$ cat config.mk
export PLATFORM = asap7
export DESIGN_NAME = alu_op_issue
export DESIGN_NICKNAME = d
export VERILOG_FILES = /design/src/rtl/alu_op_issue.sv
export SDC_FILE = /design/constraint.sdc
export NUM_CORES = 1
export LEC_CHECK = 0
export BUFFER_PORTS_ARGS = -buffer_cell BUFx4_ASAP7_75t_R
export CAP_MARGIN = 20
export CORE_ASPECT_RATIO = 0.8
export CORE_MARGIN = 1.5
export CORE_UTILIZATION = 25
export CORNER = WC
export DETAILED_ROUTE_END_ITERATION = 10
export PLACE_DENSITY = 0.51
export SETUP_SLACK_MARGIN = 15.0
export SLEW_MARGIN = 0
export SYNTH_ARGS = -nofsm -noshare
export SYNTH_HDL_FRONTEND = slang
export SYNTH_SLANG_ARGS = --single-unit
$ cat constraint.sdc
# times in ps, capacitances in fF
create_clock -name clk -period 1095 [get_ports clk]
set_input_delay 219 -clock clk [delete_from_list [all_inputs] [get_ports clk]]
set_output_delay 219 -clock clk [all_outputs]
set_load 0.5 [all_outputs]
$ cat src/rtl/alu_op_issue.sv
// alu_op_issue: RV64I OP/OP-IMM decode and issue into an ID/EX register with a 2-entry skid buffer.
// Optional ALU_OP_COUNT_EN adds issue_cnt/illegal_cnt output-transfer counters.
module alu_op_issue #(
   parameter int XLEN  = 64,
   parameter int CNT_W = 32
) (
   input  logic             clk,
   input  logic             rst_n,
   input  logic             flush,
   input  logic             in_valid,
   output logic             in_ready,
   input  logic [31:0]      instr,
   input  logic [XLEN-1:0]  rs1_data,
   input  logic [XLEN-1:0]  rs2_data,
   output logic             out_valid,
   input  logic             out_ready,
   output logic [XLEN-1:0]  alu_rs1,
   output logic [XLEN-1:0]  alu_rs2,
   output logic [3:0]       alu_control,
   output logic [4:0]       rd_addr,
   output logic             illegal
`ifdef ALU_OP_COUNT_EN
  ,output logic [CNT_W-1:0] issue_cnt,
   output logic [CNT_W-1:0] illegal_cnt
`endif
);
   localparam int EW = 10 + 2 * XLEN;
   localparam logic [3:0] C_AND = 4'b0000, C_OR = 4'b0001, C_ADD = 4'b0010, C_XOR = 4'b0011,
                          C_SLL = 4'b0100, C_SRL = 4'b0101, C_SUB = 4'b0110, C_SRA = 4'b0111,
                          C_SLT = 4'b1000, C_SLTU = 4'b1001;

   logic [2:0]      w_f3;
   logic [6:0]      w_f7;
   logic [5:0]      w_f6;
   logic            w_is_r, w_is_i, w_shift, w_alt, w_legal;
   logic [3:0]      w_base, w_code;
   logic [XLEN-1:0] w_op_a, w_op_b;
   logic [EW-1:0]   w_dec;
   logic            w_in_fire, w_load_out, w_unused;
   logic            r_out_valid, r_skid_valid;
   logic [EW-1:0]   r_out, r_skid;

   assign w_f3    = instr[14:12];
   assign w_f7    = instr[31:25];
   assign w_f6    = instr[31:26];
   assign w_is_r  = instr[6:0] == 7'b0110011;
   assign w_is_i  = instr[6:0] == 7'b0010011;
   assign w_shift = w_f3[1:0] == 2'b01;
   assign w_unused = ^instr[19:15] ^ (CNT_W == 0);

   always_comb begin
      w_base = C_AND;
      case (w_f3)
         3'b000:  w_base = C_ADD;
         3'b001:  w_base = C_SLL;
         3'b010:  w_base = C_SLT;
         3'b011:  w_base = C_SLTU;
         3'b100:  w_base = C_XOR;
         3'b101:  w_base = C_SRL;
         3'b110:  w_base = C_OR;
         default: w_base = C_AND;
      endcase
   end

   // funct7 0100000 selects SUB/SRA on R-type; only SRAI uses the alternate encoding on I-type
   assign w_alt   = w_is_r ? (w_f7 == 7'b0100000) : (w_f3 == 3'b101 && w_f6 == 6'b010000);
   assign w_legal = w_is_r ? (w_f7 == 7'b0 || (w_f7 == 7'b0100000 && (w_f3 == 3'b000 || w_f3 == 3'b101)))
                  : w_is_i ? (!w_shift || w_f6 == 6'b0 || (w_f6 == 6'b010000 && w_f3 == 3'b101))
                  : 1'b0;
   assign w_code  = !w_legal ? C_ADD : w_alt ? (w_f3 == 3'b000 ? C_SUB : C_SRA) : w_base;
   assign w_op_a  = w_legal ? rs1_data : '0;
   assign w_op_b  = !w_legal ? '0 : w_is_r ? rs2_data
                  : w_shift ? {{(XLEN-6){1'b0}}, instr[25:20]}
                  : {{(XLEN-12){instr[31]}}, instr[31:20]};
   assign w_dec   = {!w_legal, w_code, instr[11:7], w_op_a, w_op_b};

   assign w_in_fire  = in_valid && !r_skid_valid;
   assign w_load_out = !r_out_valid || out_ready;

   always_ff @(posedge clk or negedge rst_n) begin
      if (!rst_n) begin
         r_out_valid  <= 1'b0;
         r_skid_valid <= 1'b0;
         r_out        <= '0;
         r_skid       <= '0;
      end else if (flush) begin
         r_out_valid  <= 1'b0;
         r_skid_valid <= 1'b0;
      end else if (w_load_out) begin
         r_out_valid  <= r_skid_valid || w_in_fire;
         r_skid_valid <= 1'b0;
         if (r_skid_valid) r_out <= r_skid;
         else if (w_in_fire) r_out <= w_dec;
      end else if (w_in_fire) begin
         r_skid_valid <= 1'b1;
         r_skid       <= w_dec;
      end
   end

   assign in_ready  = !r_skid_valid;
   assign out_valid = r_out_valid;
   assign {illegal, alu_control, rd_addr, alu_rs1, alu_rs2} = r_out;

`ifdef ALU_OP_COUNT_EN
   logic [CNT_W-1:0] r_issue_cnt, r_illegal_cnt;
   always_ff @(posedge clk or negedge rst_n) begin
      if (!rst_n) begin
         r_issue_cnt   <= '0;
         r_illegal_cnt <= '0;
      end else if (r_out_valid && out_ready) begin
         if (illegal) r_illegal_cnt <= r_illegal_cnt + 1'b1;
         else r_issue_cnt <= r_issue_cnt + 1'b1;
      end
   end
   assign issue_cnt   = r_issue_cnt;
   assign illegal_cnt = r_illegal_cnt;
`endif
endmodule

==> impl_metrics.ini, run 1 <==
[drt]
vias_per_cell = 7.336
drt_pass1_iterations = 4
num_vias = 16040
drt_iter0_markers = 428
wirelength_um = 6301
drc_errors = 0
wire_per_inst_um = 2.882
drtAntennaViolNets = 0

[timing]
rsz0062_at_grt = false
worstMarginPinSlew_ps = 271.2
hold_viol = 0
setup_viol_count_final = 0
setup_tns_ps = 0
maxSlewViolCount = 0
fin_crit_ps = 679.7
fin_crit_sh_pct = 62.08
max-slew-margin-rel_pct = 15.24
clock_skew_ps = 11.79
timing.fmax_ghz = 1.471
worst_slack_ps = 415.3

[synthesis]
async_reset_ff_share_pct = 100.0
ys.warnings.count = 1
synth-xor-area-share_pct = 0.1485
synthTopCellsByCount = DFFASRHQNx1 (278), INVx1 (276), AND3x1 (197)
synth_area_leaders = DFFASRHQNx1 (49%), AO221x1 (8.4%), AND3x1 (8.0%)
synth.most_common_cell = DFFASRHQNx1
synthCells = 1443
synth_comb_area_leader = compound AO/OA/AOI/OAI gates
syn_avg_cell_area_um2 = 0.1497
synth_top_area_share_pct = 48.79
synth-seq-cells = 278
synth.yosys.seq_area_share_pct = 48.79
yosys.area.top_type = DFFASRHQNx1
synth_area_um2 = 216.0
yosysUniqueCellTypes = 32
synth_compound_area_share_pct = 25.30
yosys.area_share.simple_pct = 15.46
synth_ff_type = DFFASRHQNx1
synthAdderAreaFrac_pct = 0

[cells_and_area]
area_growth_pct = 23.14
drive_gt1_share_pct = 31.47
multiInputGateArea_um2 = 88.37
diodes = 0
fin_nets = 2099
ff_latch_area_um2 = 105.4
fill_cells = 3857
instances_no_fill = 2186
post-route-cell-area_um2 = 266.0

[floorplan]
pin_count = 305
chipHeight_um = 29.29
die_w_um = 35.86
rows = 96
dieArea_um2 = 1050
core_area_um2 = 851.0
initial_utilization_pct = 25.38

[worst_hold_path]
hold_depth = 1
hold_end = r_out[131]$_DFFE_PN0P_
hp-start = r_out[131]$_DFFE_PN0P_
min-delay-path-class = flip-flop to flip-flop

[outcome]
outcome = finished, final reports clean

[worst_setup_path]
r2r_slack_ps = 415
crit_type = flip-flop to flip-flop
crit_required_ps = 1189
startpoint_type = flip-flop
slowest_delay_ps = 181
crit_arrival_ps = 773
cp.buffers_inverters = 2
cp_max_fo = 51
r2r_end = r_skid[123]$_DFFE_PN0P_
cp_top_family = simple AND/OR/NAND/NOR gates
slowest_stage = AND4x1
r2r_start = r_skid_valid$_DFFE_PN0P_
ff2ff_path_depth = 5
crit_chain = BUFx3 > AND4x1 > BUFx5 > AND2x2 > AO22x1
critPathCaptureType = flip-flop

[cts]
cts_setup_buffers = 0
clock-sinks = 278
clk_path_buf_depth = 3
postCtsHoldBufs = 0
cts_buffers = 19
root_buffer = BUFx8
clk_latency_ps = 127
cts_tree = done
cts_resized = 0
clkTransAtPathRegs_ps = 23
htreeDepth = 1

[placement]
place_area_um2 = 258.5
dp_hpwl_um = 4047
io_buffers = 299
place_ws_ps = 292.7
place_inst = 2154
gp_congestion = 0.5312

[pwr]
power.leakage_nw = 3016
total_power_mw = 0.3988
p_per_area_nw_per_um2 = 1499
irDropWorstVdd_uv = 1176

[global_route]
grt-ovfl-total = 0
grt_usage_pct = 6.964
first_global_vias = 14680
grt_max_degree = 101
grt_pass1_wl_um = 9195

[run]
cap_viol_max_count = 0
-- metal layers --
metal / GRT usage (%) / up-vias / part of all wire (%) / wire length, um
M1: - / 5628 / - / -
M2: 16.86 / 9200 / 41 / 2576
M3: 12.67 / 1011 / 43 / 2722
M4: 3.048 / 196 / 11 / 715
M5: 1.815 / 2 / 4.5 / 285
M6: 0 / 0 / 0 / 0
M7: 0 / - / 0 / 0
-- stage by stage --
stage | hold slack, ps | utilization, %
CTS | 84.19 | 31.26
global placement | 84.08 | 30.38
detailed placement | 83.90 | 30.38
global route | 86.73 | 31.26
floorplan | 80.67 | -
finish | 82.92 | 31.26
-- logic make-up (layout without fill, tap and decap cells) --
| kind of cell | count (synthesis) | count (layout) |
|---|---|---|
| and+or+nand+nor | 380 | 380 |
| AOI/OAI and AO/OA | 372 | 372 |
| xor gates and xnor gates | 2 | 2 |
| buffers and inverters | 410 | 635 |
| other | 1 | 278 |
| DFF | 278 | 278 |
-- worst reg2reg max path, stage by stage (launching register included) --
cell,delay (ps)
DFFASRHQNx1,108
BUFx3,111
AND4x1,183
BUFx5,131
AND2x2,80
AO22x1,32
-- how the worst max path moves through the flow --
stage	startpoint	endpoint	slack [ps]	cells past startpoint
finish	r_skid_valid$_DFFE_PN0P_	r_skid[123]$_DFFE_PN0P_	415	5
global route	r_skid_valid$_DFFE_PN0P_	r_skid[123]$_DFFE_PN0P_	369	5
CTS	r_skid_valid$_DFFE_PN0P_	r_skid[121]$_DFFE_PN0P_	398	5
detailed placement	instr[27]	r_out[119]$_DFFE_PN0P_	293	6
global placement	instr[27]	r_skid[121]$_DFFE_PN0P_	296	6
floorplan	instr[26]	r_out[10]$_DFFE_PN0P_	518	6
-- placed cells by master (no fill, tap or decap), drive strengths merged --
cell and instances:
AND2 137, AND3 197, AND4 1, AND5 1, AO21 77, AO22 65, AO221 125, AO31 71
AO32 1, AOI21 6, AOI211 2, BUF 354, DFFASRHQN 278, INV 281, NAND2 11, NOR2 16
OA21 5, OA211 8, OA22 2, OA31 2, OAI21 7, OAI22 1, OR2 4, OR3 8
OR4 3, OR5 2, TIEHI 278, XNOR2 1, XOR2 1
-- state kept, by name, indices dropped and copies added (netlist names) --
name and flops:
r_out 138, r_skid 138, out_valid 1, r_skid_valid 1
-- where the power goes --
| group | leakage (nW) | switching [mW] | internal (mW) | total [mW] |
|---|---|---|---|---|
| clock network | 156 | 0.0891 | 0.106 | 0.195 |
| registers | 513 | 0.00271 | 0.139 | 0.142 |
| logic | 2350 | 0.0331 | 0.0256 | 0.0610 |
-- cell type report --
type                            instances  area share, %
Clock buffer                           27          2.636
Clock inverter                          5         0.1644
Inverter                              276          4.555
Multi-Input combinational cell        754          33.22
Sequential cell                       278          39.62
Tap cell                              241          2.642
Tie cell                              278          4.571
Timing Repair Buffer                  327          12.59
No activity file was read; power rests on OpenSTA's default activity.
==> run 2, diff against run 1 <==
- PLACE_DENSITY: 0.51 -> 0.52
- clock period: 1095 -> 553 ps (I/O delays scaled with it)
==> run 2 against run 1 <==
Net effect:
- wire length fell by 0.60%
- sequential power up 99%
- critical endpoint is now in_ready
- die area did not move
- critical path type is now flip-flop to output port
- cell area is 2.0% higher
==> impl_metrics.ini, run 2 (synthesized netlist as in run 1, its figures left out) <==
[pwr]
p_int_mw = 0.5463
p_sw_mw = 0.2469
irDropWorstVdd_uv = 2298
power.leakage_nw = 3188
power_frac_comb_pct = 15.3
p_clk_share_pct = 49.3
switching_share_pct = 31.00
p_per_area_nw_per_um2 = 2936
p_seq_share_pct = 35.4

[cells_and_area]
diodes = 0
fill_cells = 3873
layout.cells.most_common_list = BUFx4 (298), DFFASRHQNx1 (278), TIEHIx1 (278)
drive_gt1_share_pct = 32.85
reg_top3 = r_out: 138 flops, r_skid: 138 flops
final_common_cell = BUFx4
fin_nets = 2139
area_growth_pct = 25.57

[cts]
clk_path_buf_depth = 3
cts_buffers = 19
clock-sinks = 278
clkTransAtPathRegs_ps = 23
root_buffer = BUFx8
cts_tree = done
clk_latency_ps = 128
htreeDepth = 1

[global_route]
grt_pass1_wl_um = 9184
grt_usage_pct = 6.940
top_usage_layer = M2
grt_use_m3_pct = 12.50
first_global_vias = 14840
m4_usage_pct = 3.012
grt_max_degree = 71
grtUsagem2_pct = 16.85
grt-ovfl-total = 0

[timing]
maxSlewViolCount = 0
rsz0062_at_grt = false
worstMarginPinSlew_ps = 224.1
fin_crit_sh_pct = 92.94
timing.fmax_ghz = 1.946
fin_crit_ps = 514.0
hold_slack_ps = 8.439
setup_viol_count_final = 0
hold_viol = 0
setup_tns_ps = 0
clock_skew_ps = 10.85
max-slew-margin-rel_pct = 29.96

[outcome]
outcome = finished, final reports clean

[worst_setup_path]
cp_max_fo = 47
slowest_stage = DFFASRHQNx1
critPathCaptureType = output port
startpoint_type = flip-flop
cp.buffers_inverters = 3
crit_arrival_ps = 403
slowest_delay_ps = 94
crit_chain = BUFx2 > BUFx8 > BUFx4
cp-startpoint = r_skid_valid$_DFFE_PN0P_
crit_type = flip-flop to output port
r2r_end = r_skid[42]$_DFFE_PN0P_
r2r_slack_ps = 86
cp_top_family = buffers and inverters
ff2ff_path_depth = 5
crit_required_ps = 442
r2r_start = out_valid$_DFFE_PN0P_

[placement]
gp_congestion = 0.5378
dp_hpwl_um = 4288
io_buffers = 299

[drt]
drtAntennaViolNets = 0
drc_errors = 0
wirelength_um = 6263
drt_pass1_iterations = 4
num_vias = 16280
vias_per_cell = 7.315
drt_iter0_markers = 506
wire_per_inst_um = 2.814

[floorplan]
pin_count = 305
dieArea_um2 = 1050
chipHeight_um = 29.29
rows = 96
core_area_um2 = 851.0
die_w_um = 35.86
initial_utilization_pct = 25.38

[run]
cap_viol_max_count = 0

[worst_hold_path]
min-delay-path-class = primary input to asynchronous set/reset pin
==> run 2: how the worst max path moves through the flow <==
stage	end	slack [ps]	cells after the start
floorplan	r_out[10]$_DFFE_PN0P_	84	6
global placement	r_skid[67]$_DFFE_PN0P_	10	7
CTS	in_ready	34	3
finish	in_ready	39	3
detailed placement	r_out[67]$_DFFE_PN0P_	7	7
global route	in_ready	18	3
==> run 2: metrics by stage <==
stage	power, mW	instance area (um^2)	worst slack [ps]	instances	util (%)
floorplan	0.3549	228.1	84.21	1720	-
CTS	0.8056	271.2	33.94	2226	31.87
finish	0.7965	271.2	39.03	2226	31.87
global placement	0.4092	263.1	9.552	2192	30.92
global route	0.8277	271.2	18.17	2226	31.87
detailed placement	0.4097	263.1	7.084	2192	30.92
==> run 2: per-layer routing <==
layer	vias to the layer above	wire length, um	part of all wire [%]
M1	5708	-	-
M3	1075	2673	43
M2	9294	2561	41
M7	-	0	0
M4	207	726	12
M6	0	0	0
M5	0	302	4.8
==> run 2: cell type report <==
type	instances	area, um^2	area share [%]
Sequential cell	278	105.4	38.85
Multi-Input combinational cell	754	88.37	32.58
Timing Repair Buffer	367	38.27	14.11
Tie cell	278	12.16	4.483
Inverter	276	12.12	4.467
Clock buffer	29	7.290	2.688
Tap cell	241	7.028	2.591
Clock inverter	3	0.6269	0.2311
==> run 2: power by group through the flow <==
stage / clock network, mW / logic [mW] / registers (mW)
after floorplan: 0 / 0.0678 / 0.287
after global placement: 0 / 0.121 / 0.288
after detailed placement: 0 / 0.122 / 0.288
after CTS: 0.401 / 0.123 / 0.282
after global routing: 0.416 / 0.129 / 0.282
final: 0.393 / 0.122 / 0.282
==> run 2: timing repair <==
action | in CTS | in global routing
hold endpoints to repair | 54 | 0
hold buffers | 1 | 0
endpoints found under the setup margin | 1 | 0
resized for setup | 5 | 0
setup buffers | 1 | 0
==> run 2: worst reg2reg max path: cells and delay by family (launching register included) <==
| kind | cells | stage delay, ps |
|---|---|---|
| AND/OR/NAND/NOR | 3 | 241 |
| buffers and inverters | 1 | 75 |
| AO/OA/AOI/OAI | 1 | 32 |
| flip-flops | 1 | 104 |
